[src/rtl/lfsr_pkg.sv]
// Shared constants, FSM state type and LFSR step function for the
// pseudo-random byte scheduler.
package lfsr_pkg;

  localparam int unsigned LFSR_W = 8;

  // Taps at bits 7,5,4,3: x^8+x^6+x^5+x^4+1, maximal length (255 states).
  localparam logic [LFSR_W-1:0] LFSR_TAPS = 8'hB8;

  localparam logic [LFSR_W-1:0] LFSR_DEFAULT_SEED = 8'h01;

  typedef enum logic [1:0] {
    IDLE,
    ARB,
    SERVE
  } sched_state_t;

  // One Fibonacci step: shift left, feedback is the parity of the tapped bits.
  function automatic logic [LFSR_W-1:0] lfsr_next(input logic [LFSR_W-1:0] q);
    return {q[LFSR_W-2:0], ^(q & LFSR_TAPS)};
  endfunction

endpackage

[src/rtl/lfsr8_core.sv]
// 8-bit Fibonacci LFSR register with step/load control. A zero load value
// would lock the generator, so it is replaced by DEFAULT_SEED and flagged.
module lfsr8_core
  import lfsr_pkg::*;
#(
  parameter logic [LFSR_W-1:0] DEFAULT_SEED = LFSR_DEFAULT_SEED
) (
  input  logic              clk,
  input  logic              reset,
  input  logic              step,
  input  logic              load,
  input  logic [LFSR_W-1:0] load_value,
  output logic [LFSR_W-1:0] q,
  output logic              lockup
);

  // LFSR state: load has priority over step; lockup pulses for one cycle.
  always_ff @(posedge clk or posedge reset) begin
    if (reset) begin
      q      <= DEFAULT_SEED;
      lockup <= 1'b0;
    end else begin
      lockup <= 1'b0;
      if (load) begin
        if (load_value == '0) begin
          q      <= DEFAULT_SEED;
          lockup <= 1'b1;
        end else begin
          q <= load_value;
        end
      end else if (step) begin
        q <= lfsr_next(q);
      end
    end
  end

endmodule

[src/rtl/lfsr_sched.sv]
// Round-robin scheduler sharing one LFSR among NREQ requesters in bursts of
// up to BURST words over a valid/ready handshake. The LFSR only advances on
// accepted words, so each consumer receives a gap-free slice of the sequence.
module lfsr_sched
  import lfsr_pkg::*;
#(
  parameter int unsigned       NREQ         = 4,
  parameter int unsigned       BURST        = 4,
  parameter logic [LFSR_W-1:0] DEFAULT_SEED = LFSR_DEFAULT_SEED
) (
  input  logic              clk,
  input  logic              reset,
  input  logic              enable,
  input  logic              seed_load,
  input  logic [LFSR_W-1:0] seed,
  input  logic [NREQ-1:0]   req,
  output logic [NREQ-1:0]   gnt,
  output logic [LFSR_W-1:0] rnd_data,
  output logic              rnd_valid,
  input  logic              rnd_ready,
  output logic              busy,
  output logic              lockup
);

  localparam int unsigned       PTR_W    = (NREQ > 1) ? $clog2(NREQ) : 1;
  localparam int unsigned       CNT_W    = $clog2(BURST + 1);
  localparam logic [CNT_W-1:0]  CNT_LAST = CNT_W'(BURST - 1);
  localparam logic [PTR_W-1:0]  PTR_LAST = PTR_W'(NREQ - 1);

  sched_state_t     state;
  logic [PTR_W-1:0] ptr;
  logic [CNT_W-1:0] count;
  logic [PTR_W-1:0] win_idx;
  logic             win_found;
  logic             handshake;
  logic             lfsr_load;
  logic             winner_req;

  assign handshake  = rnd_valid & rnd_ready;
  // Seed loads are only honoured outside SERVE so a burst never changes mid-stream.
  assign lfsr_load  = seed_load & (state != SERVE);
  assign winner_req = |(req & gnt);

  lfsr8_core #(
    .DEFAULT_SEED(DEFAULT_SEED)
  ) u_core (
    .clk       (clk),
    .reset     (reset),
    .step      (handshake),
    .load      (lfsr_load),
    .load_value(seed),
    .q         (rnd_data),
    .lockup    (lockup)
  );

  // Round-robin search: first set request at or above ptr, wrapping around.
  always_comb begin
    logic [PTR_W-1:0] k;
    k         = '0;
    win_found = 1'b0;
    win_idx   = '0;
    for (int unsigned i = 0; i < NREQ; i++) begin
      k = PTR_W'((ptr + i) % NREQ);
      if (!win_found && req[k]) begin
        win_found = 1'b1;
        win_idx   = k;
      end
    end
  end

  // Scheduler FSM with registered grant, valid and busy.
  always_ff @(posedge clk or posedge reset) begin
    if (reset) begin
      state     <= IDLE;
      ptr       <= '0;
      count     <= '0;
      gnt       <= '0;
      rnd_valid <= 1'b0;
      busy      <= 1'b0;
    end else begin
      case (state)
        IDLE: begin
          if (enable) state <= ARB;
        end
        ARB: begin
          if (!enable) begin
            state <= IDLE;
          end else if (win_found) begin
            gnt       <= NREQ'(1) << win_idx;
            ptr       <= (win_idx == PTR_LAST) ? '0 : win_idx + 1'b1;
            count     <= '0;
            rnd_valid <= 1'b1;
            busy      <= 1'b1;
            state     <= SERVE;
          end
        end
        SERVE: begin
          if (handshake) begin
            count <= count + 1'b1;
            if (count == CNT_LAST) begin
              gnt       <= '0;
              rnd_valid <= 1'b0;
              busy      <= 1'b0;
              state     <= ARB;
            end
          end else if (!winner_req) begin
            gnt       <= '0;
            rnd_valid <= 1'b0;
            busy      <= 1'b0;
            state     <= ARB;
          end
        end
        default: begin
          gnt       <= '0;
          rnd_valid <= 1'b0;
          busy      <= 1'b0;
          state     <= IDLE;
        end
      endcase
    end
  end

endmodule

[config.mk]
export PLATFORM = asap7
export DESIGN_NAME = lfsr_sched
export DESIGN_NICKNAME = d
export VERILOG_FILES = /design/src/rtl/lfsr_pkg.sv /design/src/rtl/lfsr8_core.sv /design/src/rtl/lfsr_sched.sv
export SDC_FILE = /design/constraint.sdc
export NUM_CORES = 1
export LEC_CHECK = 0
export ABC_AREA = 1
export BUFFER_PORTS_ARGS = -buffer_cell BUFx2_ASAP7_75t_R
export CORE_MARGIN = 3
export CORE_UTILIZATION = 45
export CORNER = BC
export CTS_CLUSTER_DIAMETER = 50
export DETAILED_ROUTE_END_ITERATION = 16
export GPL_ROUTABILITY_DRIVEN = 0
export HOLD_SLACK_MARGIN = 12.0
export PLACE_DENSITY = 0.68
export SYNTH_ARGS = -nofsm -noshare
export SYNTH_HDL_FRONTEND = slang
export SYNTH_SLANG_ARGS = --single-unit
[constraint.sdc]
# times in ps, capacitances in fF
create_clock -name clk -period 320 [get_ports clk]
set_clock_uncertainty 10 [all_clocks]
set_input_delay 64 -clock clk [delete_from_list [all_inputs] [get_ports clk]]
set_output_delay 64 -clock clk [all_outputs]
set_load 0.5 [all_outputs]
==> results by group, run 1 <==
Clock network
  • Setup Fix Bufs, Post-CTS: 0
  • Post-CTS resize count: 0
  • Max clock buf depth: 2
  • Hold_buf cts: 0
  • TritonCTS Buffers: 3
  • Clock sink count: 21
  • CTS tree: done
  • Clk Latency, worst-skew pair: 35 ps
  • Htree depth: 1
  • Root Buffer: BUFx2
  • Reg clk slew, reported paths: 25 ps

Yosys
  • Share of the synthesized area in the top cell type: 34.3%
  • Yosys top cell by area: DFFASRHQNx1
  • Top post-synthesis cells by area: DFFASRHQNx1 34%, OAI21x1 8.0%, NAND2x1 7.5%
  • Syn avg cell area: 0.130 um2
  • Synthesis-stage register bit count: 21
  • Post-synth cell types: 31
  • Post-synthesis sequential area ratio: 34.3%
  • Compound-gate portion of the synthesized area: 24.4%
  • Adder-cell area share of the yosys netlist: 0%
  • Warnings, synthesis: 1
  • Largest family of logic cells by synthesized area: simple AND/OR/NAND/NOR gates
  • XOR/XNOR share of the synthesized area: 2.07%
  • Synthesized area: 23.2 um2
  • Simple-gate share of the synthesized area: 30.2%
  • Cells after Synth: 178

Timing
  • Final Hold Fails: 0
  • Final setup fails: 0
  • Min Tclk post-route: 247 ps
  • Total negative setup slack: 0 ps
  • F_max: 4050 MHz
  • Slew Limit Fails: 0
  • Unrepaired setup endpoints after global routing: no
  • Worst rel slew slack: 81.0%
  • Worst-Margin Slew: 60.9 ps
  • Post-route setup slack: 73.2 ps
  • Final period utilization: 77.1%

Layout
  • Nets@finish: 251
  • Area delta synth->final: 21.0%
  • Number of diodes: 0
  • # fillers: 269
  • Share of layout cells above drive strength 1: 32.6%

Setup path
  • FF-to-FF Start: ptr[0]
  • Register-to-Register Path Depth: 9
  • WS Path Type: reg -> reg
  • Buf/Inv on CP: 1
  • Worst path most repeated cell: NAND2x2
  • Slowest stage cell, crit path: DFFASRHQNx1
  • Startpoint types: register
  • CP arrival: 261 ps
  • Max FO, Critical Path: 7
  • Data required time of the worst path: 334 ps
  • CP cell instances: BUFx3 > NAND2x2 > NAND2x2 > NOR2x2 > NAND2x2 > NAND2x2 > OAI21x1 > AOI21x1 > AO21x2
  • Critical Path End Type: register
  • R2R Setup Slk: 73 ps
  • Critical path's top delay family: simple AND/OR/NAND/NOR gates
  • Worst r2r dst: count[2]
  • CP peak stage delay: 67 ps

Global route
  • Total gr overflow: 0
  • GRT Overall Usage: 3.39%
  • Number of global-route vias before repair: 1617
  • First-pass GRT wire length: 787 um
  • Largest net degree at the start of global routing: 22

Floorplan
  • Die Ht: 13.2 um
  • Boundary pin count: 32
  • Die width: 13.2 um
  • Rows: 25
  • Die area: 174 um2
  • Core Area: 48.1 um2
  • Initial Utilization: 48.3%

Routing
  • # DRC: 0
  • Initial DRC count: 27
  • Drt pass-1 iters: 3
  • Vias/cell: 5.81
  • Total wire length: 468 um
  • Final ANT Viol Nets: 0
  • Vias: 1644
  • WL/cell: 1.65 um

Run status
  • Outcome: complete, no violations

Worst hold path
  • Hold Crit Class: reg -> reg
  • Hold EP: u_core.q[0]
  • Hold_sp: u_core.q[0]
  • WHS Path Cells: 1

Power and ir drop
  • Max IR drop VDD: 4.92 mV
  • P_leak: 13.8 nW
  • PD cells: 27800 nW/um2

Placed design
  • DP Wirelength: 408 um
  • # port buffers: 31
  • Dpl ws: 75.6 ps

Job
  • Max cap viols: 0
-- Yosys cell counts --
| cell | instances |
|---|---|
| BUFx2 | 1 |
| INVx6 | 1 |
| AO21x2 | 1 |
| AOI22x1 | 1 |
| AND2x2 | 4 |
| OA21x2 | 5 |
| DFFASRHQNx1 | 21 |
| AO21x1 | 12 |
| NAND2x1 | 20 |
| BUFx12f | 1 |
| NOR2x2 | 6 |
| NOR3x1 | 3 |
| NOR2x1 | 12 |
| NAND2x2 | 11 |
| AO221x1 | 2 |
| OA211x2 | 1 |
| OAI21x1 | 16 |
| AO32x1 | 1 |
| XOR2x2 | 1 |
| OR4x1 | 1 |
| AND4x1 | 1 |
| INVx2 | 4 |
| INVx3 | 1 |
| INVx1 | 26 |
| AOI211x1 | 1 |
| OR3x1 | 2 |
| AOI21x1 | 11 |
| XNOR2x2 | 2 |
| TIEHIx1 | 1 |
| AND3x1 | 6 |
| INVx4 | 2 |
-- cells in the final DEF (no fill, tap or decap), types with 3 or more instances in the layout --
cell	n
BUFx2	34
INVx1	26
DFFASRHQNx1	21
TIEHIx1	21
NAND2x1	20
OAI21x1	16
NOR2x1	12
AO21x1	12
NAND2x2	11
AOI21x1	11
NOR2x2	6
AND3x1	6
OA21x2	5
INVx2	4
AND2x2	4
NOR3x1	3
-- state kept, by name, indices dropped and copies added (netlist names) --
signal	count
gnt	4
busy	1
u_core.lockup	1
ptr	2
u_core.q	8
count	3
state	2
-- where the power goes --
group	total, mW	leakage [nW]	switching (mW)	internal, mW
sequential	0.180	2.38	0.0297	0.151
clock	0.0647	0.359	0.0308	0.0339
combinational	0.538	11.1	0.335	0.203
total	0.783	13.8	0.395	0.388
-- worst reg2reg max path: stages, from the launching register on --
cell         delay, ps
DFFASRHQNx1         67
BUFx3               33
NAND2x2             19
NAND2x2              9
NOR2x2              14
NAND2x2             10
NAND2x2             22
OAI21x1             25
AOI21x1             13
AO21x2              13
-- cell type report --
cell class | count | area (um2) | share of cell area (%)
tie cells | 21 | 0.919 | 3.27
clock buffers | 4 | 0.452 | 1.61
repair buffers | 33 | 2.43 | 8.66
flip-flops and latches | 21 | 7.96 | 28.3
multi-input cells | 120 | 13.2 | 46.8
inverters | 34 | 1.74 | 6.17
well taps | 50 | 1.46 | 5.19
-- how the worst max path moves through the flow --
stage	from	end	slack (ps)	cells after the start
detailed placement	ptr[0]	count[2]	76	9
global placement	ptr[0]	count[2]	79	9
global route	ptr[0]	count[2]	64	9
finish	ptr[0]	count[2]	73	9
floorplan	ptr[0]	count[2]	103	9
CTS	ptr[0]	count[2]	72	9
-- per-stage QoR --
stage	hold slack [ps]	cells	total power, mW	cell area, um2	util (%)
detailed placement	30.1	279	0.724	27.7	57.5
finish	30.8	283	0.783	28.1	58.4
global placement	30.0	279	0.723	27.7	57.5
global route	28.8	283	0.819	28.1	58.4
floorplan	28.3	198	0.655	24.1	-
CTS	30.5	283	0.788	28.1	58.4
-- cells by family (layout without fill, tap and decap cells) --
family,count (synthesis),count (layout)
compound gates,51,51
xor+xnor,3,3
buf+inv,36,71
flops,21,21
other cells,1,21
simple gates,66,66
-- layer usage --
metal  vias to the layer above  share of wire, %  track usage (%)  routed length, um
M1                         660                 -                -                  -
M2                         881                36             6.88                168
M3                          74                46             6.34                216
M4                          29               9.8             1.86                 46
M5                           0               7.9             1.52                 37
M6                           0                 0                0                  0
M7                           -                 0                0                  0
No activity file was read; power rests on OpenSTA's default activity.
==> inputs of run 2 (changes only) <==
--- a/config.mk
+++ b/config.mk
@@ -14,7 +14,7 @@
 export DETAILED_ROUTE_END_ITERATION = 16
 export GPL_ROUTABILITY_DRIVEN = 0
 export HOLD_SLACK_MARGIN = 12.0
-export PLACE_DENSITY = 0.68
+export PLACE_DENSITY = 0.7
 export SYNTH_ARGS = -nofsm -noshare
 export SYNTH_HDL_FRONTEND = slang
 export SYNTH_SLANG_ARGS = --single-unit
==> constraint.sdc (replaced) <==
# times in ps, capacitances in fF
create_clock -name clk -period 200 [get_ports clk]
set_clock_uncertainty 10 [all_clocks]
set_input_delay 40 -clock clk [delete_from_list [all_inputs] [get_ports clk]]
set_output_delay 40 -clock clk [all_outputs]
set_load 0.5 [all_outputs]
==> results by group, run 2 (synthesis results as in run 1) <==
Routing
  • Total wire length: 500 um (+6.8%)
  • Vias: 1803 (+9.7%)
  • # DRC: 0 (unchanged)
  • Vias/cell: 5.71 (-1.8%)
  • Final ANT Viol Nets: 0 (unchanged)
  • Drt pass-1 iters: 3 (unchanged)
  • Initial DRC count: 30 (+11%)
  • WL/cell: 1.58 um (-4.3%)

Clock network
  • Max clock buf depth: 2 (unchanged)
  • Root Buffer: BUFx2
  • Clock sink count: 21 (unchanged)
  • Clk Latency, worst-skew pair: 35 ps (about the same)
  • TritonCTS Buffers: 3 (unchanged)
  • Htree depth: 1 (unchanged)
  • CTS tree: done
  • Reg clk slew, reported paths: 26 ps (about the same)

Layout
  • Most frequent cells in the layout: 43 x BUFx2, 26 x INVx1, 25 x BUFx3
  • Top reg by flops: u_core.q
  • Share of layout cells above drive strength 1: 42.9% (+10 points)
  • Biggest regs: u_core.q (8), gnt (4), count (3)
  • Nets@finish: 284 (+13%)
  • Area delta synth->final: 34.0%
  • Max FFs per register: 8 (unchanged)
  • Final instance area: 31.1 um2 (+11%)
  • Number of diodes: 0 (unchanged)
  • Most common cell after layout, fill and taps aside: BUFx2

Run status
  • Failing checks: negative setup slack
  • Outcome: finished with violations

Global route
  • GRT Overall Usage: 3.53% (+0.13 points)
  • Total gr overflow: 0 (unchanged)
  • Largest net degree at the start of global routing: 22 (unchanged)
  • Number of global-route vias before repair: 1764 (+9.1%)
  • First-pass GRT wire length: 809 um (+2.8%)

Job
  • Max cap viols: 0 (unchanged)

Power and ir drop
  • PD cells: 43700 nW/um2 (+57%)
  • Max IR drop VDD: 8.40 mV (+71%)
  • P_leak: 16.6 nW (+20%)

Floorplan
  • Die width: 13.2 um (unchanged)
  • Rows: 25 (unchanged)
  • Boundary pin count: 32 (unchanged)
  • Die Ht: 13.2 um (unchanged)
  • Initial Utilization: 48.3% (unchanged)
  • Core Area: 48.1 um2 (unchanged)
  • Die area: 174 um2 (unchanged)

Setup path
  • Critical Path End Type: register
  • FF-to-FF Start: ptr[0]
  • CP arrival: 235 ps (-25 ps)
  • Max FO, Critical Path: 4 (-3)
  • Data required time of the worst path: 212 ps (-121 ps)
  • Critical Path Source: ptr[0]
  • WS Path Type: reg -> reg
  • Startpoint types: register

Timing
  • Worst-Margin Slew: 49.8 ps (-11.2 ps)
  • Hold WS: 16.6 ps (-14.2 ps)
  • Unrepaired setup endpoints after global routing: yes
  • Final Hold Fails: 0 (unchanged)
  • Final period utilization: 111% (+34 points)
  • Post-route setup slack: -23.0 ps (-96.2 ps)
  • Min Tclk post-route: 223 ps (-23.8 ps)
  • Worst rel slew slack: 84.4% (+3.5 points)
  • Slew Limit Fails: 0 (unchanged)
  • F_max: 4480 MHz (+11%)
  • Final setup fails: 9 (+9)

Placed design
  • # port buffers: 31 (unchanged)
  • DP Wirelength: 435 um (+6.5%)
  • Cell Area, Placed: 29.7 um2 (+7.4%)

Worst hold path
  • Hold Crit Class: in -> reg
  • Hold_sp: seed[5]
[run 2: metrics by stage]
stage	TNS, ps	setup WS (ps)	utilization, %	power (mW)	cells
finish	-154	-23.0	64.7	1.36	316
global route	-215	-28.8	64.7	1.42	316
CTS	-144	-22.7	64.1	1.36	314
detailed placement	-132	-22.7	61.7	1.27	301
global placement	-94.8	-17.4	61.7	1.26	301
floorplan	-83.5	-15.2	-	1.05	198
[run 2: what timing repair did]
| item | CTS | global route |
|---|---|---|
| hold buffers | 8 | 0 |
| setup buffers | 1 | 2 |
| endpoints found under the hold margin | 11 | 0 |
| pin swaps | 9 | 9 |
| gates resized for setup | 3 | 2 |
| setup endpoints to repair | 9 | 16 |
[run 2: layout make-up]
type	count	area [um2]
Timing Repair Buffer	66	5.32
Tie cell	21	0.919
Sequential cell	21	7.96
Tap cell	50	1.46
Clock buffer	4	0.292
Multi-Input combinational cell	120	13.4
Fill cell	274	17.0
Inverter	34	1.74
[run 2: report_power, final]
group	switching (mW)	internal (mW)	leakage, nW	total (mW)
registers	0.0406	0.241	2.38	0.282
logic	0.576	0.427	14.0	1.00
clock network	0.0484	0.0268	0.174	0.0752
total	0.665	0.695	16.6	1.36
[run 2: routing by layer]
metal	part of all wire, %	vias to the layer above	GRT usage, %	routed length [um]
M1	-	726	-	-
M2	36	953	6.94	178
M3	47	94	6.90	235
M4	12	30	2.17	58
M5	5.4	0	1.16	27
M6	0	0	0	0
M7	0	-	0	0
[run 2: critical path, stage by stage, from the launching register on]
cell	delay [ps]
DFFASRHQNx1	59
INVx2	24
NOR2x2	15
NOR2x2	15
NOR2x1	11
NOR2x1	10
NOR2x1	11
NOR2x1	12
NOR2x2	14
INVx4	11
NAND2x2	8
AOI21x1	8
[run 2: final timing paths]
kind	to	slack, ps	depth (start not counted)
min in group asynchronous	busy	22	4
max in group asynchronous	u_core.q[0]	129	4
worst max register to register	ptr[1]	-23	11
worst min-delay path	u_core.lockup	17	4
worst min register to register	u_core.q[0]	33	1
worst max-delay path	ptr[1]	-23	11
==> inputs of run 3 (changes only) <==
--- a/config.mk
+++ b/config.mk
@@ -5,7 +5,6 @@
 export SDC_FILE = /design/constraint.sdc
 export NUM_CORES = 1
 export LEC_CHECK = 0
-export ABC_AREA = 1
 export BUFFER_PORTS_ARGS = -buffer_cell BUFx2_ASAP7_75t_R
 export CORE_MARGIN = 3
 export CORE_UTILIZATION = 45
@@ -14,7 +13,7 @@
 export DETAILED_ROUTE_END_ITERATION = 16
 export GPL_ROUTABILITY_DRIVEN = 0
 export HOLD_SLACK_MARGIN = 12.0
-export PLACE_DENSITY = 0.7
+export PLACE_DENSITY = 0.72
 export SYNTH_ARGS = -nofsm -noshare
 export SYNTH_HDL_FRONTEND = slang
 export SYNTH_SLANG_ARGS = --single-unit
==> results by group, run 3 <==
Run status
  • Outcome: complete, no violations

Yosys
  • Most numerous cell in the Yosys netlist: INVx1
  • Top post-synthesis cells by area: DFFASRHQNx1 44%, AO21x1 7.7%, OA211x2 7.1%
  • Share of the synthesized area in the top cell type: 43.8% (+9.5 points)
  • Synthesized area: 18.2 um2 (-22%)
  • Post-synthesis sequential area ratio: 43.8% (+9.5 points)
  • Async SR Flop Fraction: 100% (unchanged)
  • Warnings, synthesis: 1 (unchanged)
  • Commonest cells in the netlist: 29 x INVx1, 21 x DFFASRHQNx1, 16 x AO21x1
  • Syn avg cell area: 0.134 um2 (+2.5%)
  • Main synth FF type: DFFASRHQNx1
  • Yosys top cell by area: DFFASRHQNx1
  • Cells after Synth: 136 (-24%)
  • Synthesis-stage register bit count: 21 (unchanged)
  • Post-synth cell types: 32 (+3.2%)

Setup path
  • WS Path Type: reg -> reg
  • Startpoint types: register
  • Register-to-Register Path Depth: 4 (-7)
  • CP arrival: 205 ps (-30 ps)
  • Data required time of the worst path: 215 ps (+2 ps)
  • Critical Path Source: ptr[1]
  • Critical Path End Type: register
  • FF-to-FF Start: ptr[1]
  • Max FO, Critical Path: 7 (+3)

Clock network
  • Clock sink count: 21 (unchanged)
  • CTS tree: done
  • Clk Latency, worst-skew pair: 35 ps (about the same)
  • Root Buffer: BUFx2
  • Max clock buf depth: 2 (unchanged)
  • Reg clk slew, reported paths: 26 ps (about the same)
  • Htree depth: 1 (unchanged)
  • Setup Fix Bufs, Post-CTS: 0 (-1)
  • TritonCTS Buffers: 3 (unchanged)

Routing
  • Vias: 1443 (-20%)
  • Final ANT Viol Nets: 0 (unchanged)
  • Initial DRC count: 28 (-6.7%)
  • # DRC: 0 (unchanged)
  • Total wire length: 424 um (-15%)
  • WL/cell: 1.75 um (+11%)
  • Vias/cell: 5.96 (+4.5%)
  • Drt pass-1 iters: 3 (unchanged)

Placed design
  • # port buffers: 31 (unchanged)
  • DP Wirelength: 361 um (-17%)

Global route
  • Total gr overflow: 0 (unchanged)
  • Number of global-route vias before repair: 1416 (-20%)
  • GRT Overall Usage: 3.41% (-0.12 points)
  • First-pass GRT wire length: 662 um (-18%)
  • Largest net degree at the start of global routing: 14 (-36%)

Floorplan
  • Die Ht: 12.4 um (-6.3%)
  • Initial Utilization: 48.4% (+0.17 points)
  • Core Area: 37.5 um2 (-22%)
  • Rows: 22 (-12%)
  • Boundary pin count: 32 (unchanged)
  • Die area: 153 um2 (-12%)
  • Die width: 12.4 um (-6.3%)

Layout
  • Top reg by flops: u_core.q
  • Biggest regs: u_core.q (8), gnt (4), count (3)
  • Reg area: 7.96 um2 (unchanged)
  • Most common cell after layout, fill and taps aside: BUFx2
  • Max FFs per register: 8 (unchanged)
  • Most frequent cells in the layout: 43 x BUFx2, 29 x INVx1, 21 x DFFASRHQNx1, 21 x TIEHIx1, 16 x AO21x1
  • Area delta synth->final: 28.3%
  • Nets@finish: 216 (-24%)
  • Number of diodes: 0 (unchanged)
  • # fillers: 225 (-18%)
  • Footprint of the multi-input gates: 8.43 um2 (-37%)
  • Share of layout cells above drive strength 1: 38.4% (-4.5 points)

Timing
  • Slew Limit Fails: 0 (unchanged)
  • Total negative setup slack: 0 ps (+154 ps)
  • Final setup fails: 0 (-9)
  • Worst-Margin Slew: 62.6 ps (+12.8 ps)
  • Min Tclk post-route: 190 ps (-33.0 ps)
  • F_max: 5260 MHz (+17%)
  • Final period utilization: 95.0% (-16 points)
  • Final Hold Fails: 0 (unchanged)
  • Worst rel slew slack: 80.4% (-4.0 points)
  • Unrepaired setup endpoints after global routing: no

Worst hold path
  • WHS Path Cells: 3 (-1)
  • Hold_sp: enable
  • Hold Crit Class: in -> reg

Job
  • Max cap viols: 0 (unchanged)

Power and ir drop
  • PD cells: 35300 nW/um2 (-19%)
  • Final Power: 0.823 mW (-40%)
  • P_leak: 10.9 nW (-34%)
  • Max IR drop VDD: 8.05 mV (-4.2%)
==> run 3: final timing paths <==
check	to	slack (ps)
worst max-delay path	ptr[1]	10
worst min-delay path	state[0]	13
min in group asynchronous	u_core.lockup	15
max in group asynchronous	count[0]	115
worst max register to register	ptr[1]	10
worst min register to register	gnt[2]	29
==> run 3: cell families after synthesis <==
| kind of cell | count (synthesis) | share of synthesized area, % |
|---|---|---|
| AO/OA/AOI/OAI | 43 | 25.8 |
| XOR/XNOR | 3 | 2.65 |
| buffers and inverters | 34 | 9.62 |
| flip-flops | 21 | 43.8 |
| other | 1 | 0.241 |
| AND/OR/NAND/NOR | 34 | 17.9 |
==> run 3: layout make-up <==
cell class,instances,area share [%]
multi-input combinational,80,36.1
sequential,21,34.1
timing repair buffer,42,13.3
inverter,30,5.75
tap,44,5.50
tie,21,3.94
clock buffer,4,1.25
==> run 3: through the flow <==
stage | worst slack, ps | instances | hold WS (ps) | cell area (um2) | utilization, %
detailed placement | 11.0 | 230 | 28.6 | 22.5 | 59.8
floorplan | 29.8 | 156 | 26.9 | 19.1 | -
finish | 9.98 | 242 | 13.4 | 23.3 | 62.2
global placement | 13.4 | 230 | 29.0 | 22.5 | 59.8
CTS | 11.1 | 242 | 13.0 | 23.3 | 62.2
global route | 6.91 | 242 | 13.9 | 23.3 | 62.2
==> run 3: power breakdown <==
group          total (mW)  switching, mW  internal, mW
Clock              0.0742         0.0474        0.0268
Sequential          0.304         0.0630         0.241
Combinational       0.445          0.205         0.239
Total               0.823          0.316         0.507
==> run 3: per-layer routing <==
| metal | vias up | GRT usage (%) | wire length (um) |
|---|---|---|---|
| M5 | 0 | 1.31 | 26 |
| M6 | 0 | 0 | 0 |
| M7 | - | 0 | 0 |
| M1 | 566 | - | - |
| M3 | 74 | 7.09 | 203 |
| M2 | 784 | 6.25 | 145 |
| M4 | 19 | 1.95 | 49 |
==> run 3: worst max-delay path: stages (launching register included) <==
cell and delay [ps]:
DFFASRHQNx1 68, OR3x1 29, OA211x2 29, NAND2x1 20
OA211x2 24
==> run 3: what timing repair did <==
item | CTS | global route
gates resized for setup | 0 | 0
hold buffers | 8 | 0
endpoints found under the hold margin | 16 | 0
setup endpoints to repair | 0 | 0
